### src/rtl/ahb_bus_arbiter_pkg.sv
// ahb_arb_pkg: AHB transfer types and arbiter FSM encoding shared by the arbiter slice
package ahb_arb_pkg;
  typedef enum logic [1:0] {IDLE = 2'd0, BUSY = 2'd1, NONSEQ = 2'd2, SEQ = 2'd3} HTRANS_state;
  typedef enum logic [1:0] {ARB_IDLE, ARB_GRANT, ARB_OWN, ARB_HANDOVER} arb_state_t;
  localparam int ARB_N_MASTERS = 3;
  localparam int ARB_IDX_W = $clog2(ARB_N_MASTERS);
  function automatic logic is_beat(input logic [1:0] t);
    return t == NONSEQ || t == SEQ;
  endfunction
endpackage

### src/rtl/ahb_bus_arbiter_if.sv
// ahb_arb_if: per-master request/grant bundle between bus masters and the arbiter
interface ahb_arb_if import ahb_arb_pkg::*; #(
  parameter int N_MASTERS = ARB_N_MASTERS,
  parameter int IDX_W = $clog2(N_MASTERS)
) ();
  logic [N_MASTERS-1:0][1:0] i_HTRANS;
  logic [N_MASTERS-1:0]      i_slave_done;
  logic                      i_urgent;
  logic [N_MASTERS-1:0]      o_HREADY;
  logic [IDX_W-1:0]          o_HMASTER;
  logic                      o_bus_busy;
  logic                      o_preempt;
  modport slave (input i_HTRANS, i_slave_done, i_urgent,
                 output o_HREADY, o_HMASTER, o_bus_busy, o_preempt);
  modport master (output i_HTRANS, i_slave_done, i_urgent,
                  input o_HREADY, o_HMASTER, o_bus_busy, o_preempt);
endinterface

### src/rtl/ahb_bus_arbiter_rr_picker.sv
// rr_picker: round-robin winner search starting after last_owner, with urgent override
module rr_picker import ahb_arb_pkg::*; #(
  parameter int N_MASTERS = ARB_N_MASTERS,
  parameter int IDX_W = $clog2(N_MASTERS)
) (
  input  logic [N_MASTERS-1:0] req,
  input  logic [IDX_W-1:0]     last_owner,
  input  logic                 urgent,
  input  logic [IDX_W-1:0]     prio_idx,
  output logic [IDX_W-1:0]     winner,
  output logic                 valid
);
  always_comb begin
    logic [IDX_W-1:0] idx;
    idx = '0;
    winner = '0;
    valid = |req;
    // scan farthest first so the nearest requester after last_owner wins
    for (int i = N_MASTERS; i >= 1; i--) begin
      idx = IDX_W'((int'(last_owner) + i) % N_MASTERS);
      if (req[idx]) winner = idx;
    end
    if (urgent && req[prio_idx]) winner = prio_idx;
  end
endmodule

### src/rtl/ahb_bus_arbiter.sv
// ahb_bus_arbiter: round-robin AHB-Lite path arbiter with hold limit and read-DMA urgency
module ahb_bus_arbiter import ahb_arb_pkg::*; #(
  parameter int N_MASTERS = ARB_N_MASTERS,
  parameter int MAX_HOLD = 16,
  parameter int RD_PRIO_IDX = 0
) (
  input logic   HCLK,
  input logic   HRESET,
  ahb_arb_if.slave bus
);
  localparam int IDX_W = $clog2(N_MASTERS);
  localparam int CNT_W = $clog2(MAX_HOLD + 1);
  arb_state_t state_q, state_d;
  logic [IDX_W-1:0] hmaster_q, hmaster_d, last_owner_q, last_owner_d, winner;
  logic [CNT_W-1:0] beat_cnt_q, beat_cnt_d;
  logic [N_MASTERS-1:0] req, owner_oh, hready_q, hready_d;
  logic valid, busy_q, busy_d, preempt_q, preempt_d;
  logic done_rel, idle_rel, at_max, contend, preempt_rel, release_own;
  HTRANS_state owner_tr;
  always_comb begin
    for (int m = 0; m < N_MASTERS; m++) req[m] = HTRANS_state'(bus.i_HTRANS[m]) == NONSEQ;
  end
  rr_picker #(.N_MASTERS(N_MASTERS), .IDX_W(IDX_W)) u_picker (
    .req        (req),
    .last_owner (last_owner_q),
    .urgent     (bus.i_urgent),
    .prio_idx   (IDX_W'(RD_PRIO_IDX)),
    .winner     (winner),
    .valid      (valid)
  );
  // slave_done outranks idle, which outranks preemption, so o_preempt only flags forced releases
  always_comb begin
    owner_oh = N_MASTERS'(1) << hmaster_q;
    owner_tr = HTRANS_state'(bus.i_HTRANS[hmaster_q]);
    done_rel = bus.i_slave_done[hmaster_q];
    idle_rel = owner_tr == IDLE;
    at_max = beat_cnt_q == CNT_W'(MAX_HOLD);
    contend = |(req & ~owner_oh) ||
              (bus.i_urgent && req[RD_PRIO_IDX] && hmaster_q != IDX_W'(RD_PRIO_IDX));
    preempt_rel = at_max && contend && !done_rel && !idle_rel;
    release_own = done_rel || idle_rel || preempt_rel;
  end
  always_ff @(posedge HCLK) begin
    if (HRESET) state_q <= ARB_IDLE;
    else        state_q <= state_d;
  end
  always_comb begin
    state_d = state_q;
    case (state_q)
      ARB_IDLE:  state_d = valid ? ARB_GRANT : ARB_IDLE;
      ARB_GRANT: state_d = ARB_OWN;
      ARB_OWN:   state_d = release_own ? ARB_HANDOVER : ARB_OWN;
      default:   state_d = ARB_IDLE;
    endcase
  end
  always_comb begin
    hmaster_d = (state_q == ARB_IDLE && valid) ? winner : hmaster_q;
    last_owner_d = (state_q == ARB_OWN && release_own) ? hmaster_q : last_owner_q;
    beat_cnt_d = (state_q == ARB_GRANT) ? '0 :
                 (state_q == ARB_OWN && is_beat(owner_tr) && !at_max) ? beat_cnt_q + CNT_W'(1) :
                 beat_cnt_q;
    hready_d = (state_d == ARB_OWN) ? owner_oh : '0;
    busy_d = state_d == ARB_GRANT || state_d == ARB_OWN;
    preempt_d = state_q == ARB_OWN && preempt_rel;
  end
  always_ff @(posedge HCLK) begin
    if (HRESET) begin
      hmaster_q    <= '0;
      last_owner_q <= IDX_W'(N_MASTERS - 1);
      beat_cnt_q   <= '0;
      hready_q     <= '0;
      busy_q       <= 1'b0;
      preempt_q    <= 1'b0;
    end else begin
      hmaster_q    <= hmaster_d;
      last_owner_q <= last_owner_d;
      beat_cnt_q   <= beat_cnt_d;
      hready_q     <= hready_d;
      busy_q       <= busy_d;
      preempt_q    <= preempt_d;
    end
  end
  assign bus.o_HREADY   = hready_q;
  assign bus.o_HMASTER  = hmaster_q;
  assign bus.o_bus_busy = busy_q;
  assign bus.o_preempt  = preempt_q;
endmodule

### src/flat_wrapper.sv
// flat-port wrapper written by rule: the top's interface ports become plain ports
module ahb_bus_arbiter_flat import ahb_arb_pkg::*;
#(
  parameter int N_MASTERS = ARB_N_MASTERS,
  parameter int MAX_HOLD = 16,
  parameter int RD_PRIO_IDX = 0
)
  (HCLK, HRESET, bus_i_HTRANS, bus_i_slave_done, bus_i_urgent, bus_o_HREADY, bus_o_HMASTER, bus_o_bus_busy, bus_o_preempt);
  ahb_arb_if #(.N_MASTERS(N_MASTERS)) bus_i ();
  input logic HCLK;
  input logic HRESET;
  input wire logic [$bits(bus_i.i_HTRANS)-1:0] bus_i_HTRANS;
  input wire logic [$bits(bus_i.i_slave_done)-1:0] bus_i_slave_done;
  input wire logic [$bits(bus_i.i_urgent)-1:0] bus_i_urgent;
  output wire logic [$bits(bus_i.o_HREADY)-1:0] bus_o_HREADY;
  output wire logic [$bits(bus_i.o_HMASTER)-1:0] bus_o_HMASTER;
  output wire logic [$bits(bus_i.o_bus_busy)-1:0] bus_o_bus_busy;
  output wire logic [$bits(bus_i.o_preempt)-1:0] bus_o_preempt;
  assign bus_i.i_HTRANS = bus_i_HTRANS;
  assign bus_i.i_slave_done = bus_i_slave_done;
  assign bus_i.i_urgent = bus_i_urgent;
  assign bus_o_HREADY = bus_i.o_HREADY;
  assign bus_o_HMASTER = bus_i.o_HMASTER;
  assign bus_o_bus_busy = bus_i.o_bus_busy;
  assign bus_o_preempt = bus_i.o_preempt;
  ahb_bus_arbiter #(.N_MASTERS(N_MASTERS), .MAX_HOLD(MAX_HOLD), .RD_PRIO_IDX(RD_PRIO_IDX)) u_core (.HCLK(HCLK), .HRESET(HRESET), .bus(bus_i));
endmodule
### config.mk
export PLATFORM = ihp-sg13g2
export DESIGN_NAME = ahb_bus_arbiter_flat
export DESIGN_NICKNAME = d
export VERILOG_FILES = /design/src/rtl/ahb_bus_arbiter_pkg.sv /design/src/rtl/ahb_bus_arbiter_if.sv /design/src/rtl/ahb_bus_arbiter_rr_picker.sv /design/src/rtl/ahb_bus_arbiter.sv /design/src/flat_wrapper.sv
export SDC_FILE = /design/constraint.sdc
export NUM_CORES = 1
export LEC_CHECK = 0
export ABC_CLOCK_PERIOD_IN_PS = 3230
export BUFFER_PORTS_ARGS = -buffer_cell sg13g2_buf_2
export CAP_MARGIN = 30
export CORE_AREA = 20 20 83 86
export CTS_CLUSTER_DIAMETER = 80
export DETAILED_ROUTE_END_ITERATION = 8
export DIE_AREA = 0 0 103 106
export GPL_TIMING_DRIVEN = 0
export PLACE_DENSITY = 0.68
export RECOVER_POWER = 25
export SYNTH_ARGS = -nofsm -noshare
export SYNTH_HDL_FRONTEND = slang
export SYNTH_SLANG_ARGS = --single-unit
### constraint.sdc
create_clock -name HCLK -period 3.23 [get_ports HCLK]
set_input_delay 0.646 -clock HCLK [delete_from_list [all_inputs] [get_ports HCLK]]
set_output_delay 0.646 -clock HCLK [all_outputs]
set_load 0.005 [all_outputs]
==> results.txt, run 1 <==
----------------------------------------------------
[Status]
  Result of the run ... finished, final reports clean

[Placed design]
  Final estimated routing congestion in global placement ... 0.5235
  Post-Place Setup Slack ... 1.617 ns
  Post-detailed-placement half-perimeter wirelength ... 2.346 mm
  Quantity of I/O buffers inserted on ports ... 17

[Clock network]
  CTS tree ... built
  Hold buffers post-CTS ... 0
  Total clock buffers created by CTS ... 5
  Clock tree sinks ... 16
  Worst-case clock buffer depth ... 2
  Clock latency on the worst-skew pair ... 0.18 ns
  H-tree level count ... 2
  Clock input transition at the sequential cells of the worst setup and hold paths ... 0.05 ns
  Buffer cell driving the clock tree root ... buf_2
  Post-CTS Repair Setup Buffers ... 0
  Post-CTS Resized ... 0

[Power]
  Share of total power consumed by net switching ... 18.17%
  Proportion of power drawn by the clock network ... 17.8%
  Internal portion of total power ... 0.0003321 W
  Combinational Power Share ... 12.6%
  Cell Pwr Density ... 206.8 nW/µm²
  Leakage ... 118.5 nW
  Switching Power ... 0.00007376 W
  Max IR drop VDD ... 1.315 mV
  Share of total power in sequential cells ... 69.7%

[Logic synthesis]
  Fraction of the mapped netlist area in simple logic gates ... 27.66%
  Synthesized-area fraction occupied by ao, oa, aoi and oai cells ... 12.94%
  Sequential share of the synthesized area ... 47.79%
  Number of distinct library cells after synthesis ... 26
  Synthesized area ... 1640 µm²
  Largest family of logic cells by synthesized area ... simple AND/OR/NAND/NOR gates
  Largest area contributor in the netlist ... dfrbpq_1
  Multiplexer share of the synthesized area ... 4.425%
  Top cell types by occurrence after synthesis ... dfrbpq_1 (16), nor2_1 (10), a21oi_1 (9), nand2_1 (9), nor2b_1 (7)
  Count of synthesis-stage warnings from yosys ... 1
  Register bit count reported by yosys ... 16
  Xor/xnor share of the synthesized area ... 3.540%
  Gate count of the mapped netlist ... 102
  Most frequent cell after synthesis ... dfrbpq_1
  Avg Cell Area, Syn ... 16.08 µm²
  Dominant synthesized flop cell ... dfrbpq_1
  Area share of the largest cell type after synthesis ... 47.79%
  Biggest area contributors in the synthesized netlist ... dfrbpq_1 (48%), a21oi_1 (5.0%), mux2_1 (4.4%)

[Flow run]
  Maximum Capacitance Violations ... 0

[Die]
  Die Width ... 103 µm
  Area of the core ... 3774 µm²
  Number of standard-cell rows in the floorplan ... 16
  Effective utilization at floorplan ... 43.46%
  I/O pin cnt ... 19
  Tapcell Cnt ... 0
  Die height ... 106 µm
  Total Die Area ... 10920 µm²

[Global routing]
  Largest net degree at the start of global routing ... 9
  Total routing usage reported by global routing ... 4.007%
  Global-route wire length before repair ... 4.672 mm
  Global-route congestion overflow total ... 0
  Number of global-route vias before repair ... 793
  Initial antenna violation count ... 0

[Critical path]
  Capture instance of the worst register-to-register path ... u_core.bus.o_HREADY[2]
  Worst-path cell chain ... buf_2 > nand2b_1 > a22oi_1 > a21o_1 > a21oi_2 > nor2_1 > nor4_1
  Reg-to-reg startpoint ... u_core.bus.o_HMASTER[0]
  Worst-path cell with the longest stage delay ... nor4_1
  Setup crit start kind ... input pin
  Data required time of the critical path ... 3.25 ns
  Critical Path Sink Type ... flop
  CP top delay family ... simple AND/OR/NAND/NOR gates
  Crit. Startpoint ... bus_i_HTRANS[0]
  Stages on worst setup path ... 7
  Reg-to-reg setup timing slack ... 1.79 ns
  Crit Path Max Fanout ... 6
  Largest stage delay on the critical path ... 0.17 ns
  Buffering stage count on the worst path with inverters included ... 1
  Depth of the worst register-to-register path ... 8
  Arrival time at the worst endpoint ... 1.46 ns
  Path type of the worst setup path ... input pin to flop

[Route]
  Remaining routing DRC violations ... 0
  Detail Route Antenna Nets ... 0
  WL/cell ... 20.56 µm
  Detailed router's first-iteration violation count ... 49
  Average via count per standard cell ... 5.599
  Number of optimization iterations in the first detailed-route pass ... 4
  Final Routed Wirelength ... 2.919 mm
  Total number of vias ... 795
  Routed length on Metal2 ... 1.559 mm
  Metal4 WL post-DR ... 97 µm
  Length of routed Metal3 wiring ... 1.262 mm

[Timing]
  Number of max-fanout violations in the final report ... 0
  Pins over their slew limit ... 0
  Final critical-path setup slack ... 1.786 ns
  Final period demand of the worst path ... 1.444 ns
  Setup repair after global routing missed its margin ... false
  Setup violators final ... 0
  Worst-margin pin slew ... 0.1969 ns
  Total count of hold-check failures in the final report ... 0
  Final clock skew ... 0.005748 ns
  Final Cycle Share ... 44.71%
  Total negative setup slack ... 0 ns
  Headroom to the max-slew limit ... 92.15%
  Peak Freq ... 692.4 MHz

[Min path]
  Hold path start ... u_core.beat_cnt_q[1]
  Worst min-delay path endpoint ... u_core.beat_cnt_q[1]
  Hold path cells ... 2
  Worst min-delay path category ... flop to flop

[Layout]
  Area delta synth->final ... 19.69%
  Share of layout cells above drive strength 1 ... 15.49%
  Final net count ... 156
  Core occupancy in the finished layout ... 52.02%
  Count of antenna diodes in the layout ... 0

----------------------------------------------------
==> cells by family after synthesis <==
group,Yosys count
xor+xnor,4
mux,4
compound gates,21
buf+inv,6
simple gates,50
other cells,1
flops,16
==> layout make-up <==
class	instances	area [µm²]
Sequential cell	16	783.8
Fill cell	230	1811
Clock buffer	5	45.36
Buffer	2	30.84
Tie cell	16	116.1
Inverter	4	21.77
Timing Repair Buffer	20	168.7
Multi-Input combinational cell	79	796.5
==> metrics by stage <==
stage | hold slack [ns] | total power [W] | instances | instance area [µm²]
5_1_grt | 0.3723 | 0.0004238 | 142 | 1963
2_1_floorplan | 0.3054 | 0.0003209 | 117 | 1749
3_3_place_gp | 0.3281 | 0.0003359 | 134 | 1903
3_5_place_dp | 0.3340 | 0.0003374 | 137 | 1925
6_report | 0.3523 | 0.0004060 | 142 | 1963
4_1_cts | 0.3559 | 0.0004106 | 142 | 1970
==> how the worst max path moves through the flow <==
| stage | endpoint | slack, ns |
|---|---|---|
| after CTS | u_core.bus.o_HREADY[2] | 1.81 |
| after floorplan | u_core.bus.o_HREADY[1] | 1.82 |
| after detailed placement | u_core.bus.o_HREADY[1] | 1.62 |
| final | u_core.bus.o_HREADY[2] | 1.79 |
| after global placement | u_core.bus.o_HREADY[1] | 1.64 |
| after global routing | u_core.bus.o_HREADY[2] | 1.70 |
==> flip-flops by register name (all words and copies together), names as in the netlist <==
name / cells
u_core.beat_cnt_q: 5
u_core.bus.o_HREADY: 3
u_core.bus.o_HMASTER: 2
u_core.last_owner_q: 2
u_core.state_q: 2
u_core.bus.o_bus_busy: 1
u_core.bus.o_preempt: 1
==> worst reg2reg max path, stage delays in order, from the launching register on <==
cell	delay (ns)
dfrbpq_1	0.23
buf_8	0.09
buf_1	0.16
nor2b_1	0.18
a22oi_1	0.10
a21o_1	0.15
a21oi_2	0.13
nor2_1	0.08
nor4_1	0.17
==> power groups by stage <==
stage,registers (W),clock network [W],logic (W)
2_1_floorplan,0.000286,0,0.0000350
3_3_place_gp,0.000287,0,0.0000490
3_5_place_dp,0.000287,0,0.0000508
4_1_cts,0.000282,0.0000770,0.0000511
5_1_grt,0.000283,0.0000839,0.0000570
6_report,0.000283,0.0000722,0.0000510
==> layout by cell type, fill, tap and decap left out, types with 2 or more instances in the layout <==
master	count
nand2b_1	6
o21ai_1	5
nor2_1	10
buf_1	8
buf_2	18
nand3_1	2
dfrbpq_1	16
nand3b_1	2
a21oi_1	9
a22oi_1	3
inv_1	4
nor4_1	6
a21o_1	3
nor2b_1	7
tiehi	16
nand2_1	9
xor2_1	4
nand4_1	2
mux2_1	4
==> per-layer routing <==
| layer | vias up | GRT usage (%) | part of all wire [%] |
|---|---|---|---|
| Metal1 | 430 | - | - |
| Metal2 | 347 | 10.11 | 53 |
| Metal3 | 18 | 6.452 | 43 |
| Metal4 | 0 | 0 | 3.3 |
| Metal5 | - | 0 | 0 |
Note: power is estimated with default switching activity, not from simulation.
==> run 2, diff against run 1 <==
- ABC_CLOCK_PERIOD_IN_PS: 3230 -> 1370
- clock period: 3.23 -> 1.37 ns (I/O delays scaled with it)
==> run 2 against run 1 <==
Setup slack got worse by 1.7 ns. Sequential share of layout area is 0.45 points lower. Total power up 140%.
==> results.txt, run 2 (same netlist as run 1, synthesis figures left out) <==
----------------------------------------------------
[Power]
  Share of total power consumed by net switching ... 18.34% (was 18.17%)
  Combinational Power Share ... 13.0% (was 12.6%)
  Internal portion of total power ... 0.0007864 W (was 0.0003321 W)
  Leakage ... 116.4 nW (was 118.5 nW)
  Switching Power ... 0.0001767 W (was 0.00007376 W)
  Proportion of power drawn by the clock network ... 17.7% (was 17.8%)
  Share of total power in sequential cells ... 69.3% (was 69.7%)
  Power after layout ... 0.0009632 W (was 0.0004060 W)
  Cell Pwr Density ... 483.9 nW/µm² (was 206.8 nW/µm²)
  Max IR drop VDD ... 3.582 mV (was 1.315 mV)

[Layout]
  Final net count ... 158 (was 156)
  Commonest cells after routing, fill and taps aside ... buf_2 (18), tiehi (16), dfrbpq_1 (15), nor2_1 (10) (was buf_2 (18), dfrbpq_1 (16), tiehi (16), nor2_1 (10))
  Count of antenna diodes in the layout ... 0 (unchanged)
  Flip-flop count of the largest register, all copies and words added ... 5 (unchanged)
  Area delta synth->final ... 21.35% (was 19.69%)
  Commonest non-fill, non-tap cell in the layout ... buf_2 (unchanged)
  Number of fillers in the final layout ... 231 (was 230)
  Register with the most flip-flops ... u_core.beat_cnt_q (unchanged)
  Share of layout cells above drive strength 1 ... 17.36% (was 15.49%)

[Timing]
  Peak Freq ... 772.5 MHz
  Number of max-fanout violations in the final report ... 0 (unchanged)
  Final critical-path setup slack ... 0.07553 ns (was 1.786 ns)
  Setup violators final ... 0 (unchanged)
  Setup repair after global routing missed its margin ... true (was false)
  Final period demand of the worst path ... 1.294 ns
  Final clock skew ... 0.005467 ns (was 0.005748 ns)
  Total count of hold-check failures in the final report ... 0 (unchanged)
  Pins over their slew limit ... 0 (unchanged)
  Final Cycle Share ... 94.49%
  Worst-margin pin slew ... 0.1993 ns (was 0.1969 ns)
  Headroom to the max-slew limit ... 92.05% (was 92.15%)

[Die]
  Die height ... 106 µm (unchanged)
  Area of the core ... 3774 µm² (unchanged)
  Tapcell Cnt ... 0 (unchanged)
  I/O pin cnt ... 19 (unchanged)
  Number of standard-cell rows in the floorplan ... 16 (unchanged)
  Die Width ... 103 µm (unchanged)
  Total Die Area ... 10920 µm² (unchanged)
  Effective utilization at floorplan ... 43.46% (unchanged)

[Clock network]
  H-tree level count ... 2 (unchanged)
  Clock latency on the worst-skew pair ... 0.18 ns (about the same)
  Clock tree sinks ... 16 (unchanged)
  Buffer cell driving the clock tree root ... buf_2 (unchanged)
  Worst-case clock buffer depth ... 2 (unchanged)
  Total clock buffers created by CTS ... 5 (unchanged)
  Clock input transition at the sequential cells of the worst setup and hold paths ... 0.05 ns (about the same)
  CTS tree ... built (unchanged)

[Status]
  Result of the run ... finished, final reports clean (unchanged)

[Critical path]
  Crit. Startpoint ... u_core.bus.o_HMASTER[0] (was bus_i_HTRANS[0])
  Data required time of the critical path ... 1.40 ns (was 3.25 ns)
  Reg-to-reg setup timing slack ... 0.08 ns (was 1.79 ns)
  Crit Path Max Fanout ... 8 (was 6)
  Worst setup path end ... u_core.bus.o_HREADY[2] (unchanged)
  Capture instance of the worst register-to-register path ... u_core.bus.o_HREADY[2] (unchanged)
  Reg-to-reg startpoint ... u_core.bus.o_HMASTER[0] (unchanged)
  Arrival time at the worst endpoint ... 1.32 ns (was 1.46 ns)
  Setup crit start kind ... flop (was input pin)
  Critical Path Sink Type ... flop (unchanged)
  Depth of the worst register-to-register path ... 8 (unchanged)
  Path type of the worst setup path ... flop to flop (was input pin to flop)

[Route]
  Detailed router's first-iteration violation count ... 46 (was 49)
  Detail Route Antenna Nets ... 0 (unchanged)
  Average via count per standard cell ... 5.535 (was 5.599)
  Final Routed Wirelength ... 2.991 mm (was 2.919 mm)
  Number of optimization iterations in the first detailed-route pass ... 4 (unchanged)
  Remaining routing DRC violations ... 0 (unchanged)
  Total number of vias ... 797 (was 795)
  WL/cell ... 20.77 µm (was 20.56 µm)

[Global routing]
  Largest net degree at the start of global routing ... 9 (unchanged)
  Global-route congestion overflow total ... 0 (unchanged)
  Initial antenna violation count ... 0 (unchanged)
  Global-route wire length before repair ... 4.672 mm (unchanged)
  Total routing usage reported by global routing ... 4.007% (unchanged)
  Number of global-route vias before repair ... 793 (unchanged)

[Min path]
  Worst min-delay path category ... input pin to flop (was flop to flop)

[Placed design]
  Post-detailed-placement half-perimeter wirelength ... 2.346 mm (unchanged)
  Final estimated routing congestion in global placement ... 0.5235 (unchanged)
  Post-Place Setup Slack ... -0.02088 ns (was 1.617 ns)
  Quantity of I/O buffers inserted on ports ... 17 (unchanged)

[Flow run]
  Maximum Capacitance Violations ... 0 (unchanged)

----------------------------------------------------
## run 2: cell types whose count changed in the layout (fill, tap and decap cells not counted), sizes merged
cell / before / now
buf: 27 / 29
## run 2: power by group through the flow
| stage | logic, W | clock network, W | registers, W |
|---|---|---|---|
| after floorplan | 0.0000825 | 0 | 0.000674 |
| after CTS | 0.000121 | 0.000182 | 0.000666 |
| after detailed placement | 0.000120 | 0 | 0.000676 |
| after global placement | 0.000115 | 0 | 0.000676 |
| after global routing | 0.000140 | 0.000198 | 0.000668 |
| final | 0.000125 | 0.000171 | 0.000667 |
## run 2: worst min path at each step
stage                                start                endpoint  slack [ns]  depth (start not counted)
floorplan           u_core.last_owner_q[0]  u_core.last_owner_q[0]        0.31                          2
global placement    u_core.last_owner_q[0]  u_core.last_owner_q[0]        0.33                          2
detailed placement    u_core.beat_cnt_q[1]    u_core.beat_cnt_q[1]        0.33                          2
CTS                                 HRESET    u_core.bus.o_preempt        0.25                          2
global route                        HRESET    u_core.bus.o_preempt        0.25                          2
finish                              HRESET    u_core.bus.o_preempt        0.26                          2
## run 2: layer usage
metal | global-route usage, % | wire length [µm] | share of wire (%) | vias to the layer above
Metal5 | 0 | 0 | 0 | -
Metal4 | 0 | 83 | 2.8 | 0
Metal3 | 6.452 | 1280 | 43 | 17
Metal2 | 10.11 | 1627 | 54 | 347
Metal1 | - | - | - | 433
## run 2: cell type report
cell class / count / area, µm² / share of cell area [%]
plain buffers: 2 / 30.84 / 1.550
repair buffers: 22 / 190.5 / 9.572
tie cells: 16 / 116.1 / 5.834
clock buffers: 5 / 45.36 / 2.279
multi-input cells: 79 / 800.2 / 40.20
inverters: 4 / 21.77 / 1.094
flip-flops and latches: 16 / 785.6 / 39.47
## run 2: critical path, stage by stage, from the launching register on
cell and delay (ns):
dfrbpq_2 0.21, buf_8 0.08, buf_2 0.12, nor2b_2 0.15, a22oi_1 0.08, a21o_1 0.15
a21oi_2 0.12, nor2_1 0.07, nor4_1 0.16
## run 2: timing repair
item / CTS / global route
endpoints found under the setup margin: 3 / 8
pin swaps: 0 / 1
gates resized for setup: 1 / 4
cloned: 0 / 0
hold buffers: 0 / 0
setup buffers: 0 / 2
## run 2: stage by stage
| step | util [%] | hold slack [ns] | instances | instance area, µm² | TNS [ns] |
|---|---|---|---|---|---|
| 3_5_place_dp | 51.01 | 0.3340 | 137 | 1925 | -0.02088 |
| 6_report | 52.74 | 0.2590 | 144 | 1990 | 0 |
| 4_1_cts | 52.26 | 0.2499 | 142 | 1972 | 0 |
| 3_3_place_gp | 50.43 | 0.3281 | 134 | 1903 | 0 |
| 5_1_grt | 52.74 | 0.2477 | 144 | 1990 | -0.01150 |
| 2_1_floorplan | - | 0.3054 | 117 | 1749 | 0 |
==> run 3, diff against run 2 <==
- HOLD_SLACK_MARGIN: not set -> 0.15
- SETUP_SLACK_MARGIN: not set -> 0.5
==> run 3 against run 2 <==
Non-clock buffer count up 21. Combinational power up 37%. Core utilization up 7.8 points. Clock power up 12%. Maximum frequency up 5.1%. Critical path type unchanged.
==> results.txt, run 3 (same netlist as run 1, synthesis figures left out) <==
----------------------------------------------------
[Route]
  Detail Route Antenna Nets ... 0 (unchanged)
  Number of optimization iterations in the first detailed-route pass ... 4 (unchanged)
  Detailed router's first-iteration violation count ... 49 (was 46)
  Routed length on Metal2 ... 1.727 mm (was 1.627 mm)
  Final Routed Wirelength ... 3.380 mm (was 2.991 mm)
  Metal4 WL post-DR ... 105 µm (was 83 µm)
  Average via count per standard cell ... 5.347 (was 5.535)
  Length of routed Metal3 wiring ... 1.547 mm (was 1.280 mm)
  Total number of vias ... 893 (was 797)
  WL/cell ... 20.24 µm (was 20.77 µm)
  Remaining routing DRC violations ... 0 (unchanged)

[Min path]
  Hold path start ... HRESET (unchanged)
  Worst min-delay path category ... input pin to flop (unchanged)

[Global routing]
  Largest net degree at the start of global routing ... 9 (unchanged)
  Total routing usage reported by global routing ... 4.836% (was 4.007%)
  Global-route congestion overflow total ... 0 (unchanged)
  Global-route wire length before repair ... 5.623 mm (was 4.672 mm)
  Metal2 demand-to-capacity share in global routing ... 12.37% (was 10.11%)
  Initial antenna violation count ... 0 (unchanged)
  Global-route layer with the greatest usage ... Metal2 (unchanged)
  Metal4 Usage GRT ... 0% (unchanged)
  Number of global-route vias before repair ... 943 (was 793)
  Global Route Metal3 Usage ... 7.670% (was 6.452%)

[Timing]
  Pins over their slew limit ... 0 (unchanged)
  Final period demand of the worst path ... 1.232 ns (was 1.294 ns)
  Final clock skew ... 0.003230 ns (was 0.005467 ns)
  Total count of hold-check failures in the final report ... 0 (unchanged)
  Final critical-path setup slack ... 0.1379 ns (was 0.07553 ns)
  Setup repair after global routing missed its margin ... true (unchanged)
  Worst-margin pin slew ... 0.1679 ns (was 0.1993 ns)
  Headroom to the max-slew limit ... 93.30% (was 92.05%)
  Total negative setup slack ... 0 ns (unchanged)
  Peak Freq ... 811.6 MHz (was 772.5 MHz)
  Final Cycle Share ... 89.93% (was 94.49%)
  Setup violators final ... 0 (unchanged)
  Number of max-fanout violations in the final report ... 0 (unchanged)

[Placed design]
  Final estimated routing congestion in global placement ... 0.5522 (was 0.5235)
  Number of cells after detailed placement ... 137 (unchanged)
  Post-detailed-placement half-perimeter wirelength ... 2.383 mm (was 2.346 mm)
  Cell area reported after detailed placement ... 1929 µm² (was 1925 µm²)
  Quantity of I/O buffers inserted on ports ... 17 (unchanged)
  Post-Place Setup Slack ... -0.03364 ns (was -0.02088 ns)

[Critical path]
  Arrival time at the worst endpoint ... 1.29 ns (was 1.32 ns)
  Data required time of the critical path ... 1.43 ns (was 1.40 ns)
  Crit. Startpoint ... u_core.bus.o_HMASTER[0] (unchanged)
  Crit Path Max Fanout ... 7 (was 8)
  Critical Path Sink Type ... flop (unchanged)
  Reg-to-reg startpoint ... u_core.bus.o_HMASTER[0] (unchanged)
  Path type of the worst setup path ... flop to flop (unchanged)
  Setup crit start kind ... flop (unchanged)

[Layout]
  Area delta synth->final ... 39.38% (was 21.35%)
  Share of layout cells above drive strength 1 ... 24.55% (was 17.36%)
  Flip-flop count of the largest register, all copies and words added ... 5 (unchanged)
  Commonest non-fill, non-tap cell in the layout ... buf_1 (was buf_2)
  Register with the most flip-flops ... u_core.beat_cnt_q (unchanged)
  Final net count ... 179 (was 158)
  Fin cells ... 167 (was 144)
  Commonest cells after routing, fill and taps aside ... buf_1 (31), buf_2 (18), tiehi (16), dfrbpq_1 (13), nor2_1 (9) (was buf_2 (18), tiehi (16), dfrbpq_1 (15), nor2_1 (10))
  Count of antenna diodes in the layout ... 0 (unchanged)
  Cell area after layout ... 2286 µm² (was 1990 µm²)

[Clock network]
  Clock tree sinks ... 16 (unchanged)
  Clock latency on the worst-skew pair ... 0.19 ns (was 0.18 ns)
  Buffer cell driving the clock tree root ... buf_2 (unchanged)
  Clock input transition at the sequential cells of the worst setup and hold paths ... 0.05 ns (about the same)
  CTS tree ... built (unchanged)
  Worst-case clock buffer depth ... 2 (unchanged)
  Hold buffers post-CTS ... 0 (unchanged)
  Total clock buffers created by CTS ... 5 (unchanged)
  H-tree level count ... 2 (unchanged)

[Die]
  Total Die Area ... 10920 µm² (unchanged)
  Effective utilization at floorplan ... 43.46% (unchanged)
  Die height ... 106 µm (unchanged)
  Number of standard-cell rows in the floorplan ... 16 (unchanged)
  I/O pin cnt ... 19 (unchanged)
  Tapcell Cnt ... 0 (unchanged)
  Die Width ... 103 µm (unchanged)
  Area of the core ... 3774 µm² (unchanged)

[Power]
  Cell Pwr Density ... 450.9 nW/µm² (was 483.9 nW/µm²)
  Leakage ... 102.2 nW (was 116.4 nW)
  Max IR drop VDD ... 2.095 mV (was 3.582 mV)

[Status]
  Result of the run ... finished, final reports clean (unchanged)

[Flow run]
  Maximum Capacitance Violations ... 0 (unchanged)

----------------------------------------------------
[run 3: metrics by stage]
stage	total power, W	util, %	hold slack, ns
2_1_floorplan	0.0007572	-	0.2993
3_3_place_gp	0.0007931	50.53	0.3272
5_1_grt	0.001082	60.58	0.2390
6_report	0.001031	60.58	0.2572
3_5_place_dp	0.0007978	51.11	0.2619
4_1_cts	0.001021	58.75	0.2465
[run 3: final timing paths]
path / to / slack (ns) / cells after the start
setup / recovery: u_core.last_owner_q[0] / 0.14 / 9
hold / removal: u_core.bus.o_preempt / 0.26 / 2
setup reg to reg: u_core.last_owner_q[0] / 0.14 / 9
hold reg to reg: u_core.beat_cnt_q[4] / 0.34 / 2
[run 3: layout make-up]
cell class,count,area (µm²)
clock buffer,7,59.88
tie,16,116.1
buffer,2,30.84
inverter,4,21.77
timing repair buffer,43,390.1
fill,219,1488
multi-input combinational,79,878.2
sequential,16,789.3
[run 3: worst max-delay path, cell delays in order (launching register included)]
cell      delay, ns
dfrbpq_2       0.20
buf_8          0.08
buf_16         0.07
mux2_1         0.15
mux2_1         0.11
a21o_1         0.13
a21oi_2        0.12
buf_1          0.10
o21ai_1        0.07
a21oi_1        0.08
[run 3: power breakdown]
group	total, W	switching, W	internal, W
Clock	0.000191	0.000102	0.0000883
Sequential	0.000669	0.0000127	0.000656
Combinational	0.000171	0.0000851	0.0000859
[run 3: what timing repair did]
action                                  in CTS  in global routing
pin swaps                                    9                  6
endpoints found under the setup margin      16                 18
setup buffers                               20                  3
gates resized for setup                     13                 10
[run 3: metal layers]
metal   share of wire (%)  up-vias
Metal1                  -      478
Metal2                 51      396
Metal3                 46       19
Metal4                3.1        0
Metal5                  0        -
